File: src/rtl/epcs_rope_arbiter_if.sv
// Requester fetch ports, EPCS flash pins and BUSY of the rope-image arbiter.
// The arbiter connects through the slave modport; the requester/flash side uses master.
interface epcs_rope_arbiter_if;
    logic        AGC_REQ;
    logic [15:0] AGC_ADDR;
    logic        AGC_ACK;
    logic [15:0] AGC_DATA;
    logic        DBG_REQ;
    logic [15:0] DBG_ADDR;
    logic        DBG_ACK;
    logic [15:0] DBG_DATA;
    logic        EPCS_CSN;
    logic        EPCS_DCLK;
    logic        EPCS_ASDI;
    logic        EPCS_DATA;
    logic        BUSY;

    modport slave (
        input  AGC_REQ, AGC_ADDR, DBG_REQ, DBG_ADDR, EPCS_DATA,
        output AGC_ACK, AGC_DATA, DBG_ACK, DBG_DATA,
        output EPCS_CSN, EPCS_DCLK, EPCS_ASDI, BUSY
    );

    modport master (
        output AGC_REQ, AGC_ADDR, DBG_REQ, DBG_ADDR, EPCS_DATA,
        input  AGC_ACK, AGC_DATA, DBG_ACK, DBG_DATA,
        input  EPCS_CSN, EPCS_DCLK, EPCS_ASDI, BUSY
    );
endinterface

File: src/rtl/epcs_rope_arbiter.sv
// Shares the EPCS rope-image flash between the AGC fetch port (priority) and a debug port,
// one SPI READ of one 16-bit word per grant. Optional one-word cache: EPCS_LASTWORD_CACHE_EN.
module epcs_rope_arbiter #(
    parameter int unsigned CLK_DIV   = 2,
    parameter logic [23:0] BASE_ADDR = 24'h080000
) (
    input logic                SIM_CLK,
    input logic                SIM_RST,
    epcs_rope_arbiter_if.slave bus
);
    localparam int unsigned      DIV_W    = (CLK_DIV > 1) ? $clog2(CLK_DIV) : 1;
    localparam logic [DIV_W-1:0] DIV_LAST = DIV_W'(CLK_DIV - 1);
    localparam logic [5:0]       BIT_RD   = 6'd32;
    localparam logic [5:0]       BIT_LAST = 6'd47;
    localparam logic [7:0]       CMD_READ = 8'h03;

    typedef enum logic [2:0] {S_IDLE, S_SEL, S_SHIFT, S_DONE, S_GAP} state_t;

    state_t           r_state;
    logic [DIV_W-1:0] r_div;
    logic [5:0]       r_bit;
    logic [47:0]      r_frame;
    logic [15:0]      r_word;
    logic             r_gnt_dbg;
    logic             r_csn;
    logic             r_dclk;
    logic             r_busy;
    logic             r_agc_ack;
    logic             r_dbg_ack;
    logic [15:0]      r_agc_data;
    logic [15:0]      r_dbg_data;

    logic             w_req_any;
    logic [15:0]      w_req_addr;
    logic [23:0]      w_byte_addr;
    logic             w_div_end;
    logic             w_last_fall;

    assign w_req_any   = bus.AGC_REQ | bus.DBG_REQ;
    assign w_req_addr  = bus.AGC_REQ ? bus.AGC_ADDR : bus.DBG_ADDR;
    assign w_byte_addr = BASE_ADDR + {7'd0, w_req_addr, 1'b0};
    assign w_div_end   = (r_div == DIV_LAST);
    // Falling DCLK closing period 47: the word register is complete at this point.
    assign w_last_fall = (r_state == S_SHIFT) && w_div_end && r_dclk && (r_bit == BIT_LAST);

`ifdef EPCS_LASTWORD_CACHE_EN
    logic        r_c_valid;
    logic        r_hit;
    logic [23:0] r_c_addr;
    logic [23:0] r_c_tag;
    logic [15:0] r_c_word;
    logic        w_hit;

    assign w_hit = r_c_valid && (r_c_tag == w_byte_addr);

    // NOTE: tag, word and pending address are pure storage qualified by r_c_valid, so only the
    // valid bit is reset; leaving them out of the async-reset block keeps them plain enable flops.
    always_ff @(posedge SIM_CLK) begin
        if (r_state == S_IDLE && w_req_any) r_c_addr <= w_byte_addr;
        if (w_last_fall) begin
            r_c_tag  <= r_c_addr;
            r_c_word <= r_word;
        end
    end
`endif

    // NOTE: all state below uses non-blocking assignments so every register samples the
    // pre-edge values of the others, which is what makes the shift/sample ordering correct.
    always_ff @(posedge SIM_CLK or negedge SIM_RST) begin
        if (!SIM_RST) begin
            r_state    <= S_IDLE;
            r_div      <= '0;
            r_bit      <= '0;
            r_frame    <= '0;
            r_word     <= '0;
            r_gnt_dbg  <= 1'b0;
            r_csn      <= 1'b1;
            r_dclk     <= 1'b0;
            r_busy     <= 1'b0;
            r_agc_ack  <= 1'b0;
            r_dbg_ack  <= 1'b0;
            r_agc_data <= '0;
            r_dbg_data <= '0;
`ifdef EPCS_LASTWORD_CACHE_EN
            r_c_valid  <= 1'b0;
            r_hit      <= 1'b0;
`endif
        end else begin
            r_agc_ack <= 1'b0;
            r_dbg_ack <= 1'b0;
            case (r_state)
                S_IDLE: begin
                    if (w_req_any) begin
                        r_gnt_dbg <= ~bus.AGC_REQ;
                        r_frame   <= {CMD_READ, w_byte_addr, 16'h0000};
                        r_div     <= '0;
                        r_bit     <= '0;
                        r_busy    <= 1'b1;
`ifdef EPCS_LASTWORD_CACHE_EN
                        r_hit     <= w_hit;
                        if (w_hit) begin
                            r_state <= S_DONE;
                            if (bus.AGC_REQ) begin
                                r_agc_ack  <= 1'b1;
                                r_agc_data <= r_c_word;
                            end else begin
                                r_dbg_ack  <= 1'b1;
                                r_dbg_data <= r_c_word;
                            end
                        end else begin
                            r_state <= S_SEL;
                            r_csn   <= 1'b0;
                        end
`else
                        r_state   <= S_SEL;
                        r_csn     <= 1'b0;
`endif
                    end
                end
                S_SEL: begin
                    r_div <= r_div + 1'b1;
                    if (w_div_end) begin
                        r_div   <= '0;
                        r_state <= S_SHIFT;
                    end
                end
                S_SHIFT: begin
                    r_div <= r_div + 1'b1;
                    if (w_div_end) begin
                        r_div  <= '0;
                        r_dclk <= ~r_dclk;
                        if (!r_dclk) begin
                            if (r_bit >= BIT_RD) r_word <= {r_word[14:0], bus.EPCS_DATA};
                        end else if (w_last_fall) begin
                            r_state <= S_DONE;
                            r_csn   <= 1'b1;
`ifdef EPCS_LASTWORD_CACHE_EN
                            r_c_valid <= 1'b1;
`endif
                            if (r_gnt_dbg) begin
                                r_dbg_ack  <= 1'b1;
                                r_dbg_data <= r_word;
                            end else begin
                                r_agc_ack  <= 1'b1;
                                r_agc_data <= r_word;
                            end
                        end else begin
                            // ASDI advances together with the falling DCLK, so it is stable across the next rise.
                            r_bit   <= r_bit + 1'b1;
                            r_frame <= {r_frame[46:0], 1'b0};
                        end
                    end
                end
                S_DONE: begin
`ifdef EPCS_LASTWORD_CACHE_EN
                    if (r_hit) begin
                        r_state <= S_IDLE;
                        r_busy  <= 1'b0;
                    end else begin
                        r_state <= S_GAP;
                        r_div   <= '0;
                    end
`else
                    r_state <= S_GAP;
                    r_div   <= '0;
`endif
                end
                S_GAP: begin
                    r_div <= r_div + 1'b1;
                    if (w_div_end) begin
                        r_div   <= '0;
                        r_state <= S_IDLE;
                        r_busy  <= 1'b0;
                    end
                end
                default: r_state <= S_IDLE;
            endcase
        end
    end

    assign bus.EPCS_CSN  = r_csn;
    assign bus.EPCS_DCLK = r_dclk;
    assign bus.EPCS_ASDI = r_frame[47];
    assign bus.AGC_ACK   = r_agc_ack;
    assign bus.AGC_DATA  = r_agc_data;
    assign bus.DBG_ACK   = r_dbg_ack;
    assign bus.DBG_DATA  = r_dbg_data;
    assign bus.BUSY      = r_busy;
endmodule

File: src/flat_wrapper.sv
// flat-port wrapper written by rule: the top's interface ports become plain ports
module epcs_rope_arbiter_flat 
#(
    parameter int unsigned CLK_DIV   = 2,
    parameter logic [23:0] BASE_ADDR = 24'h080000
)
  (SIM_CLK, SIM_RST, bus_AGC_REQ, bus_AGC_ADDR, bus_DBG_REQ, bus_DBG_ADDR, bus_EPCS_DATA, bus_AGC_ACK, bus_AGC_DATA, bus_DBG_ACK, bus_DBG_DATA, bus_EPCS_CSN, bus_EPCS_DCLK, bus_EPCS_ASDI, bus_BUSY);
  epcs_rope_arbiter_if bus_i ();
  input logic SIM_CLK;
  input logic SIM_RST;
  input wire logic [$bits(bus_i.AGC_REQ)-1:0] bus_AGC_REQ;
  input wire logic [$bits(bus_i.AGC_ADDR)-1:0] bus_AGC_ADDR;
  input wire logic [$bits(bus_i.DBG_REQ)-1:0] bus_DBG_REQ;
  input wire logic [$bits(bus_i.DBG_ADDR)-1:0] bus_DBG_ADDR;
  input wire logic [$bits(bus_i.EPCS_DATA)-1:0] bus_EPCS_DATA;
  output wire logic [$bits(bus_i.AGC_ACK)-1:0] bus_AGC_ACK;
  output wire logic [$bits(bus_i.AGC_DATA)-1:0] bus_AGC_DATA;
  output wire logic [$bits(bus_i.DBG_ACK)-1:0] bus_DBG_ACK;
  output wire logic [$bits(bus_i.DBG_DATA)-1:0] bus_DBG_DATA;
  output wire logic [$bits(bus_i.EPCS_CSN)-1:0] bus_EPCS_CSN;
  output wire logic [$bits(bus_i.EPCS_DCLK)-1:0] bus_EPCS_DCLK;
  output wire logic [$bits(bus_i.EPCS_ASDI)-1:0] bus_EPCS_ASDI;
  output wire logic [$bits(bus_i.BUSY)-1:0] bus_BUSY;
  assign bus_i.AGC_REQ = bus_AGC_REQ;
  assign bus_i.AGC_ADDR = bus_AGC_ADDR;
  assign bus_i.DBG_REQ = bus_DBG_REQ;
  assign bus_i.DBG_ADDR = bus_DBG_ADDR;
  assign bus_i.EPCS_DATA = bus_EPCS_DATA;
  assign bus_AGC_ACK = bus_i.AGC_ACK;
  assign bus_AGC_DATA = bus_i.AGC_DATA;
  assign bus_DBG_ACK = bus_i.DBG_ACK;
  assign bus_DBG_DATA = bus_i.DBG_DATA;
  assign bus_EPCS_CSN = bus_i.EPCS_CSN;
  assign bus_EPCS_DCLK = bus_i.EPCS_DCLK;
  assign bus_EPCS_ASDI = bus_i.EPCS_ASDI;
  assign bus_BUSY = bus_i.BUSY;
  epcs_rope_arbiter #(.CLK_DIV(CLK_DIV), .BASE_ADDR(BASE_ADDR)) u_core (.SIM_CLK(SIM_CLK), .SIM_RST(SIM_RST), .bus(bus_i));
endmodule
File: config.mk
export PLATFORM = ihp-sg13g2
export DESIGN_NAME = epcs_rope_arbiter_flat
export DESIGN_NICKNAME = d
export VERILOG_FILES = /design/src/rtl/epcs_rope_arbiter_if.sv /design/src/rtl/epcs_rope_arbiter.sv /design/src/flat_wrapper.sv
export SDC_FILE = /design/constraint.sdc
export NUM_CORES = 1
export LEC_CHECK = 0
export ABC_AREA = 1
export BUFFER_PORTS_ARGS = -buffer_cell sg13g2_buf_2
export CAP_MARGIN = 40
export CORE_MARGIN = 20
export CORE_UTILIZATION = 25
export DETAILED_ROUTE_END_ITERATION = 6
export PLACE_DENSITY = 0.43
export SETUP_SLACK_MARGIN = 0.1
export SYNTH_ARGS = -nofsm -noshare
export SYNTH_HDL_FRONTEND = slang
export SYNTH_SLANG_ARGS = --single-unit
File: constraint.sdc
create_clock -name SIM_CLK -period 1.1 [get_ports SIM_CLK]
set_clock_uncertainty 0.05 [all_clocks]
set_input_delay 0.165 -clock SIM_CLK [delete_from_list [all_inputs] [get_ports SIM_CLK]]
set_output_delay 0.165 -clock SIM_CLK [all_outputs]
set_load 0.03 [all_outputs]
==> key figures, run 1 <==
Clocking
  • Clock buffer depth: 2
  • Clock latency on the worst-skew pair: 0.31 ns
  • Clk pin slew, worst setup/hold paths: 0.03 ns
  • CTS H-tree lvls: 4
  • Number of buffers created by CTS: 17
  • Clock tree sinks: 95
  • CTS tree: built
  • Root Buffer: buf_8

Synthesis
  • Syn. warnings: 1
  • Synthesized area: 7880 µm²
  • Register area share after synthesis: 0.590
  • Unique masters post-synth: 19
  • #FFs+latches synth: 95
  • Syn_nets: 544
  • Mean post-synth cell area: 15.5 µm²
  • Mapped Cells: 507

Status
  • Failing checks: fanout limit, setup timing
  • Status: finished with violations

Timing
  • Fin. Hold Viols: 0
  • Worst-Margin Slew: 0.236 ns
  • Post-route minimum period: 1.19 ns
  • FMAX: 838 MHz
  • Min Hold Slack: 0.0597 ns
  • Slew Limit Fails: 0
  • Setup Viol. Count Final: 79
  • Max-fanout violation count: 1
  • Fin crit share: 1.09
  • Worst setup slack after layout: -0.0937 ns
  • Slew HR: 0.906
  • Unrepaired setup endpoints after global routing: yes

Critical path
  • Crit-path max FO: 8
  • Worst-path cell chain: inv_2, nor3_2, nand2_2, buf_8, inv_4, nand3_1, buf_8, buf_8, buf_16, o21ai_1
  • Most used cell, CP: buf_8
  • CP max stage delay: 0.19 ns
  • Crit end category: flop
  • Critical path launch point type: flop
  • Slowest stage cell, crit path: dfrbpq_2
  • Buf/Inv on CP: 6
  • Setup CP Type: flop to flop
  • CP top delay family: buffers and inverters
  • Worst Path Arrival: 1.32 ns
  • Crit path required time: 1.23 ns

Floorplanning
  • Well Taps: 0
  • Die ar.: 47300 µm²
  • Cell Rows: 46
  • Die W: 218 µm
  • Initial Utilization: 0.256
  • Core area: 30800 µm²
  • I/O pin count: 75
  • Die Y: 218 µm

Cells and area
  • Fillers: 1959
  • Layout area overhead: 45.0%
  • Multi-input logic area: 2740 µm²
  • Nets@finish: 714
  • Final instance area: 11400 µm²
  • Number of diodes: 0
  • Share of cells above drive strength 1: 0.325
  • Reg area: 4660 µm²

Power
  • Total chip power: 8.13 mW
  • Max rail drop VDD: 17.9 mV
  • Pwr dens: 711 nW/µm²
  • Leakage: 1300 nW

Place
  • Final Wtd Congestion: 0.494
  • I/O Buffers: 74
  • Placement-stage cell area: 9260 µm²
  • Detailed Place HPWL: 11.8 mm

Routing
  • Vias: 3593
  • Final ANT Viol Nets: 0
  • Avg WL per Cell: 22.4 µm
  • Routed wl Metal4: 11 µm
  • Total Wirelength: 15.5 mm
  • Metal2 WL: 8.79 mm
  • Vias/cell: 5.21
  • DRT iter0 DRCs: 76
  • WL Metal3: 6.66 mm
  • Drt drc: 0
  • Drt pass-1 iters: 4

Global routing
  • GR Util All Layers: 0.0453
  • Vias in the first global route: 3909
  • GRT overflow: 0
  • Pin count of the biggest net entering global routing: 17
  • First-pass GRT wire length: 24.8 mm
  • Initial antenna violation count: 0

Min path
  • Min-Delay Path Class: primary input to flop

Run
  • MaxCap Viol Count: 0
tightest hold or removal path, cell delays in order:
cell and delay, ns:
buf_2 0.06, buf_2 0.10, o21ai_1 0.06
cells in the mapped netlist (all sizes together):
cell type | count | share of area
nand3b | 1 | 0.0016
nor2b | 2 | 0.0023
xnor2 | 2 | 0.0037
and4 | 1 | 0.0018
nand2 | 137 | 0.13
nor2 | 22 | 0.021
nand3 | 10 | 0.012
inv | 79 | 0.055
buf | 26 | 0.033
o21ai | 116 | 0.13
a21oi | 7 | 0.0081
nor3 | 6 | 0.0078
nand2b | 3 | 0.0035
dfrbpq | 95 | 0.59
stage by stage:
step | std cells | worst slack (ns) | setup TNS [ns] | util
2_1_floorplan | 507 | 0.00176 | 0 | -
3_3_place_gp | 641 | -0.0753 | -1.73 | 0.301
3_5_place_dp | 641 | -0.0801 | -2.36 | 0.301
4_1_cts | 680 | -0.0350 | -0.775 | 0.343
5_1_grt | 690 | -0.217 | -13.31 | 0.371
6_report | 690 | -0.0937 | -2.93 | 0.371
logic make-up (layout without fill, tap and decap cells):
family | after synthesis | after routing | share of synthesized area
AND/OR/NAND/NOR | 182 | 182 | 0.177
AO/OA/AOI/OAI | 123 | 123 | 0.142
buffers and inverters | 105 | 288 | 0.0875
flip-flops | 95 | 95 | 0.590
XOR/XNOR | 2 | 2 | 0.00368
repair_timing:
item / CTS / global route
gates resized for setup: 46 / 86
endpoints found under the setup margin: 89 / 94
hold endpoints to repair: 1 / 0
setup buffers: 6 / 10
pin swaps: 10 / 27
hold buffers: 1 / 0
layout make-up:
cell class                      count  share of cell area
Clock buffer                       31              0.0745
Timing Repair Buffer              177               0.238
Clock inverter                      1            0.000476
Multi-Input combinational cell    307               0.240
Sequential cell                    95               0.408
Inverter                           79              0.0392
cells in the final DEF, fill, tap and decap left out, drive strengths merged:
| master | netlist | routed |
|---|---|---|
| dlygate4sd3 | 0 | 1 |
| nor3 | 6 | 6 |
| nand3b | 1 | 1 |
| nor2 | 22 | 22 |
| buf | 26 | 207 |
| nor2b | 2 | 2 |
| nand3 | 10 | 10 |
| xnor2 | 2 | 2 |
| and4 | 1 | 1 |
| inv | 79 | 80 |
| o21ai | 116 | 116 |
| nand2 | 137 | 137 |
| dfrbpq | 95 | 95 |
| a21oi | 7 | 7 |
| nand2b | 3 | 3 |
power breakdown:
part / switching [mW] / internal [mW]
clock: 1.08 / 2.32
combinational: 0.0907 / 0.0823
sequential: 0.000336 / 4.55
path summary, 6_finish.rpt:
kind / cells after the start / start / to / slack, ns
max: 10 / u_core.r_state[1] / u_core.r_word[11] / -0.09
min: 3 / bus_AGC_REQ / u_core.r_gnt_dbg / 0.06
max reg2reg: 10 / u_core.r_state[1] / u_core.r_word[11] / -0.09
min reg2reg: 2 / u_core.bus.DBG_DATA[6] / u_core.bus.DBG_DATA[6] / 0.24
max in group asynchronous: 3 / SIM_RST / u_core.r_frame[46] / 0.54
min in group asynchronous: 1 / SIM_RST / u_core.bus.DBG_DATA[13] / 0.10
flip-flops by register name (all words and copies together) (netlist names):
signal and count:
u_core.bus.DBG_ACK 1, u_core.r_state 3, u_core.r_bit 6, u_core.bus.AGC_DATA 16, u_core.r_div 1, u_core.bus.AGC_ACK 1
u_core.r_frame 31, u_core.bus.EPCS_CSN 1, u_core.r_gnt_dbg 1, u_core.bus.DBG_DATA 16, u_core.r_word 16, u_core.bus.BUSY 1
u_core.bus.EPCS_DCLK 1
per-layer routing:
| layer | vias up | GRT usage | part of all wire |
|---|---|---|---|
| Metal1 | 2036 | - | - |
| Metal2 | 1549 | 0.113 | 0.57 |
| Metal3 | 8 | 0.0730 | 0.43 |
| Metal4 | 0 | 0 | 0.00071 |
| Metal5 | - | 0 | 0 |
(Power assumes the default switching activity.)
==> run 2, diff against run 1 <==
Settings changed: CTS_BUF_LIST set to sg13g2_buf_16, CTS_CLUSTER_SIZE set to 7.
==> run 2 against run 1 <==
Net effect: the flow still finishes with violations (fanout limit, setup timing); largest power group unchanged; power is 0.59% lower; critical endpoint is now u_core.bus.DBG_DATA[8]; critical path depth is 1 higher; flip-flop and latch count stayed put.
==> key figures, run 2 (synthesis results as in run 1) <==
Routing
  • Avg WL per Cell: 22.4 µm (about the same)
  • WL Metal3: 6.71 mm (was 6.66 mm)
  • Final ANT Viol Nets: 0 (unchanged)
  • Total Wirelength: 15.5 mm (about the same)
  • Vias: 3622 (was 3593)
  • Drt pass-1 iters: 4 (unchanged)
  • Routed wl Metal4: 10 µm (was 11 µm)
  • Metal2 WL: 8.79 mm (about the same)
  • Drt drc: 0 (unchanged)
  • Vias/cell: 5.23 (was 5.21)
  • Top sig layer: Metal4 (unchanged)
  • DRT iter0 DRCs: 70 (was 76)

Clocking
  • Clk pin slew, worst setup/hold paths: 0.03 ns (about the same)
  • Clock latency on the worst-skew pair: 0.22 ns (was 0.31 ns)
  • Clock buffer depth: 2 (unchanged)
  • Clock tree sinks: 95 (unchanged)
  • Number of buffers created by CTS: 17 (unchanged)
  • Root Buffer: buf_16 (was buf_8)
  • CTS tree: built (unchanged)
  • CTS H-tree lvls: 4 (unchanged)

Power
  • Leakage: 1300 nW (about the same)
  • Pwr dens: 710 nW/µm² (was 711 nW/µm²)
  • Total chip power: 8.08 mW (was 8.13 mW)
  • Max rail drop VDD: 10.6 mV (was 17.9 mV)

Critical path
  • Crit path required time: 1.15 ns (was 1.23 ns)
  • Slowest stage cell, crit path: dfrbpq_2 (unchanged)
  • Crit end category: flop (unchanged)
  • Worst Path Arrival: 1.19 ns (was 1.32 ns)
  • Critical path launch point type: flop (unchanged)
  • Crit-path max FO: 6 (was 8)
  • Worst-path cell chain: inv_2, nor3_2, nand2_2, nor2_2, buf_2, nand2_2, buf_8, buf_8, buf_16, nand2_1, o21ai_1 (was inv_2, nor3_2, nand2_2, buf_8, inv_4, nand3_1, buf_8, buf_8, buf_16, o21ai_1)
  • Setup CP Type: flop to flop (unchanged)
  • CP max stage delay: 0.18 ns (was 0.19 ns)

Floorplanning
  • Well Taps: 0 (unchanged)
  • Die W: 218 µm (unchanged)
  • Die Y: 218 µm (unchanged)
  • I/O pin count: 75 (unchanged)
  • Cell Rows: 46 (unchanged)
  • Die ar.: 47300 µm² (unchanged)
  • Initial Utilization: 0.256 (unchanged)
  • Core area: 30800 µm² (unchanged)

Timing
  • Worst setup slack after layout: -0.0349 ns (was -0.0937 ns)
  • Slew Limit Fails: 0 (unchanged)
  • Worst-Margin Slew: 0.236 ns (about the same)
  • Fin. Hold Viols: 0 (unchanged)
  • Setup TNS: -0.369 ns (was -2.93 ns)
  • Min Hold Slack: 0.0783 ns (was 0.0597 ns)
  • Post-route minimum period: 1.13 ns (was 1.19 ns)
  • Unrepaired setup endpoints after global routing: yes (unchanged)
  • Setup Viol. Count Final: 37 (was 79)
  • Fin crit share: 1.03 (was 1.09)
  • Slew HR: 0.906 (about the same)
  • Max-fanout violation count: 1 (unchanged)
  • FMAX: 881 MHz (was 838 MHz)

Cells and area
  • Final core occ: 0.369 (was 0.371)
  • Commonest cells after routing, fill and taps aside: 116 x o21ai_1, 93 x nand2_1, 90 x dfrbpq_1, 88 x inv_1, 88 x buf_2 (was 116 x o21ai_1, 96 x nand2_1, 90 x dfrbpq_1, 85 x buf_2, 74 x inv_1)
  • Multi-input logic area: 2740 µm² (unchanged)
  • Number of diodes: 0 (unchanged)
  • Share of cells above drive strength 1: 0.327 (was 0.325)
  • Most common cell after layout, fill and taps aside: o21ai_1 (unchanged)
  • Largest register FFs: 31 (unchanged)
  • Final instance count without filler cells: 692 (was 690)
  • Nets@finish: 716 (was 714)
  • Reg with most FFs: u_core.r_frame (unchanged)
  • Final instance area: 11400 µm² (about the same)
  • Fillers: 1973 (was 1959)
  • Reg area: 4660 µm² (unchanged)
  • Layout area overhead: 44.3% (was 45.0%)

Global routing
  • Vias in the first global route: 3896 (was 3909)
  • GRT overflow: 0 (unchanged)
  • Initial antenna violation count: 0 (unchanged)
  • Pin count of the biggest net entering global routing: 17 (unchanged)
  • First-pass GRT wire length: 24.6 mm (was 24.8 mm)
  • GR Util All Layers: 0.0448 (was 0.0453)

Status
  • Status: finished with violations (unchanged)
  • Failing checks: fanout limit, setup timing (unchanged)

Place
  • Final Wtd Congestion: 0.494 (unchanged)
  • Placement-stage cell area: 9260 µm² (unchanged)
  • Placed cell count: 641 (unchanged)
  • I/O Buffers: 74 (unchanged)
  • Pre-CTS setup slack: -0.0801 ns (unchanged)
  • Detailed Place HPWL: 11.8 mm (unchanged)

Min path
  • Min-Delay Path Class: primary input to flop (unchanged)

Run
  • MaxCap Viol Count: 0 (unchanged)
==> run 2: cell count changes in the layout (fill, tap and decap cells not counted), sizes merged <==
cell,previous run,this run
buf,207,196
dlygate4sd3,1,0
inv,80,94
==> run 2: power breakdown <==
group	internal (mW)	switching, mW	total (mW)
Sequential	4.55	0.000336	4.55
Clock	2.27	1.08	3.35
Combinational	0.0804	0.0904	0.171
==> run 2: what timing repair did <==
item,CTS,global route
setup buffers,9,10
hold buffers,0,0
pin swaps,11,5
endpoints found under the setup margin,89,92
resized for setup,80,46
hold endpoints to repair,0,0
==> run 2: worst paths after layout <==
check                                            start                       to  slack (ns)  cells past startpoint
worst max-delay path                 u_core.r_state[1]   u_core.bus.DBG_DATA[8]       -0.03                     11
worst min-delay path                     bus_EPCS_DATA         u_core.r_word[0]        0.08                      3
worst max register to register       u_core.r_state[1]   u_core.bus.DBG_DATA[8]       -0.03                     11
worst min register to register  u_core.bus.DBG_DATA[5]   u_core.bus.DBG_DATA[5]        0.23                      2
max in group asynchronous                      SIM_RST       u_core.bus.AGC_ACK        0.45                      3
min in group asynchronous                      SIM_RST  u_core.bus.DBG_DATA[13]        0.17                      1
==> run 2: worst max-delay path, delay by kind of cell (launching register included) <==
| kind | cells | cell delay, ns |
|---|---|---|
| AOI/OAI and AO/OA | 1 | 0.05 |
| buffers and inverters | 5 | 0.37 |
| DFF | 1 | 0.18 |
| and+or+nand+nor | 5 | 0.34 |
==> run 2: routing by layer <==
layer,track usage,vias to the layer above
Metal1,-,2033
Metal2,0.111,1585
Metal3,0.0722,4
Metal4,0,0
Metal5,0,-
==> run 2: layout make-up <==
cell class / count / share of cell area
Clock buffer: 17 / 0.0678
Clock inverter: 15 / 0.00718
Inverter: 79 / 0.0394
Multi-Input combinational cell: 307 / 0.241
Sequential cell: 95 / 0.410
Timing Repair Buffer: 179 / 0.234
==> run 3, diff against run 2 <==
--- a/config.mk
+++ b/config.mk
@@ -10,9 +10,9 @@
 export CAP_MARGIN = 40
 export CORE_MARGIN = 20
-export CORE_UTILIZATION = 25
+export CORE_UTILIZATION = 51
 export CTS_BUF_LIST = sg13g2_buf_16
 export CTS_CLUSTER_SIZE = 7
 export DETAILED_ROUTE_END_ITERATION = 6
-export PLACE_DENSITY = 0.43
+export PLACE_DENSITY = 0.77
 export SETUP_SLACK_MARGIN = 0.1
 export SYNTH_ARGS = -nofsm -noshare
--- a/constraint.sdc
+++ b/constraint.sdc
@@ -3,3 +3,3 @@
 set_input_delay 0.165 -clock SIM_CLK [delete_from_list [all_inputs] [get_ports SIM_CLK]]
 set_output_delay 0.165 -clock SIM_CLK [all_outputs]
-set_load 0.03 [all_outputs]
+set_load 0.01 [all_outputs]
==> run 3 against run 2 <==
Net effect: the run still ends with fanout limit, setup timing unresolved; combinational power shrank 3%; clock power about the same; clock-buffer cell count unchanged; critical endpoint is now u_core.r_frame[36].
==> key figures, run 3 (synthesis results as in run 1) <==
Status
  • Failing checks: fanout limit, setup timing (unchanged)
  • Status: finished with violations (unchanged)

Critical path
  • Setup CP Type: flop to flop (unchanged)
  • Crit-path max FO: 7 (was 6)
  • Reg-to-reg startpoint: u_core.r_state[2] (was u_core.r_state[1])
  • Crit path required time: 1.13 ns (was 1.15 ns)
  • Critical path launch point type: flop (unchanged)
  • Worst R2R End: u_core.r_frame[36] (was u_core.bus.DBG_DATA[8])
  • Reg2Reg Setup Slack: -0.20 ns (was -0.03 ns)
  • CP Launch Point: u_core.r_state[2] (was u_core.r_state[1])
  • Crit end category: flop (unchanged)
  • Worst Path Arrival: 1.33 ns (was 1.19 ns)
  • Reg2reg path depth: 10 (was 11)

Floorplanning
  • Initial Utilization: 0.526 (was 0.256)
  • Core area: 15000 µm² (was 30800 µm²)
  • I/O pin count: 75 (unchanged)
  • Well Taps: 0 (unchanged)
  • Cell Rows: 32 (was 46)
  • Die W: 164 µm (was 218 µm)
  • Die Y: 164 µm (was 218 µm)
  • Die ar.: 27000 µm² (was 47300 µm²)

Clocking
  • Clock tree sinks: 95 (unchanged)
  • CTS H-tree lvls: 4 (unchanged)
  • Clock latency on the worst-skew pair: 0.21 ns (was 0.22 ns)
  • Number of buffers created by CTS: 17 (unchanged)
  • Root Buffer: buf_16 (unchanged)
  • Clk pin slew, worst setup/hold paths: 0.03 ns (about the same)
  • Clock buffer depth: 2 (unchanged)
  • CTS tree: built (unchanged)

Min path
  • Min-Delay Path Class: primary input to flop (unchanged)
  • Hold path endpoint: u_core.r_word[0] (unchanged)
  • Hold depth: 3 (unchanged)
  • Hold Startpoint: bus_EPCS_DATA (unchanged)

Global routing
  • GRT overflow: 0 (unchanged)
  • Initial antenna violation count: 0 (unchanged)
  • Vias in the first global route: 4033 (was 3896)
  • GR Util All Layers: 0.0887 (was 0.0448)
  • First-pass GRT wire length: 27.3 mm (was 24.6 mm)
  • Pin count of the biggest net entering global routing: 17 (unchanged)

Cells and area
  • Nets@finish: 735 (was 716)
  • Most common cell after layout, fill and taps aside: o21ai_1 (unchanged)
  • Final instance area: 11500 µm² (was 11400 µm²)
  • Share of cells above drive strength 1: 0.308 (was 0.327)
  • Number of diodes: 0 (unchanged)
  • Largest register FFs: 31 (unchanged)
  • Commonest cells after routing, fill and taps aside: 116 x o21ai_1, 106 x nand2_1, 90 x buf_2, 90 x dfrbpq_1, 85 x inv_1 (was 116 x o21ai_1, 93 x nand2_1, 90 x dfrbpq_1, 88 x inv_1, 88 x buf_2)
  • Reg with most FFs: u_core.r_frame (unchanged)
  • Layout area overhead: 46.3% (was 44.3%)

Routing
  • Vias: 4357 (was 3622)
  • Total Wirelength: 20.1 mm (was 15.5 mm)
  • DRT iter0 DRCs: 340 (was 70)
  • Vias/cell: 6.14 (was 5.23)
  • Drt pass-1 iters: 4 (unchanged)
  • Final ANT Viol Nets: 0 (unchanged)
  • Avg WL per Cell: 28.3 µm (was 22.4 µm)
  • Drt drc: 0 (unchanged)

Place
  • I/O Buffers: 74 (unchanged)
  • Detailed Place HPWL: 11.1 mm (was 11.8 mm)
  • Final Wtd Congestion: 0.481 (was 0.494)
  • Placement-stage cell area: 9190 µm² (was 9260 µm²)
  • Pre-CTS setup slack: -0.201 ns (was -0.0801 ns)

Timing
  • Slew Limit Fails: 0 (unchanged)
  • Max-fanout violation count: 1 (unchanged)
  • Slew HR: 0.927 (was 0.906)
  • Min Hold Slack: 0.0855 ns (was 0.0783 ns)
  • FMAX: 771 MHz (was 881 MHz)
  • Post-route minimum period: 1.30 ns (was 1.13 ns)
  • Fin crit share: 1.18 (was 1.03)
  • Worst-Margin Slew: 0.182 ns (was 0.236 ns)
  • Unrepaired setup endpoints after global routing: yes (unchanged)
  • Fin. Hold Viols: 0 (unchanged)
  • Setup Viol. Count Final: 87 (was 37)
  • Worst setup slack after layout: -0.197 ns (was -0.0349 ns)

Power
  • Leakage: 347 nW (was 1300 nW)
  • Total chip power: 8.08 mW (about the same)
  • Max rail drop VDD: 10.6 mV (about the same)
  • Pwr dens: 700 nW/µm² (was 710 nW/µm²)

Run
  • MaxCap Viol Count: 0 (unchanged)
==> run 3: cell count changes in the layout (fill, tap and decap cells not counted), moves of 3 or more <==
cell	previous run	this run
buf_1	38	57
nand2_2	44	31
nand2_1	93	106
buf_4	8	2
inv_1	88	85
buf_8	26	29
==> run 3: metal layers <==
layer   wire length, µm  part of all wire  GRT usage  vias up
Metal5               23            0.0011          0        -
Metal4             1570             0.078    0.00375        2
Metal3             6670              0.33      0.109      238
Metal2            11800              0.59      0.261     2046
Metal1                -                 -          -     2071
==> run 3: worst max-delay path by stage <==
stage | end | slack [ns] | cells past startpoint
after floorplan | u_core.r_bit[2] | 0.002 | 8
after global placement | u_core.r_bit[1] | -0.04 | 8
after detailed placement | u_core.bus.DBG_DATA[11] | -0.20 | 8
after CTS | u_core.bus.DBG_DATA[11] | -0.03 | 8
after global routing | u_core.r_frame[36] | -0.26 | 10
final | u_core.r_frame[36] | -0.20 | 10
==> run 3: metrics by stage <==
step                utilization  TNS, ns  std cells
finish                    0.770    -9.23        710
global route              0.770   -14.11        710
CTS                       0.724   -0.306        700
detailed placement        0.613    -4.84        648
global placement          0.613   -0.388        647
floorplan                     -        0        507
==> run 3: final cells by class <==
type                       instances  area (µm²)
sequential                        95        4660
clock buffer                      17         771
inverter                          79         455
multi-input combinational        307        2720
timing repair buffer             198        2850
clock inverter                    14        76.2
fill                             507        3450
==> run 3: timing repair <==
item	CTS	global route
hold buffers	0	0
pin swaps	43	31
setup buffers	21	10
gates resized for setup	92	67
endpoints found under the setup margin	86	92
==> run 3: worst max-delay path, stage by stage, from the launching register on <==
cell and delay (ns):
dfrbpq_1 0.19, nor2_1 0.10, inv_1 0.11, a21oi_2 0.12, nand2_2 0.09, nor2_2 0.10, buf_2 0.12, buf_16 0.09
buf_1 0.08, nand2_1 0.07, o21ai_1 0.06
==> run 3: power breakdown <==
part	switching, mW	internal (mW)
Combinational	0.0990	0.0664
Sequential	0.000231	4.55
Clock	1.09	2.27
Total	1.19	6.89
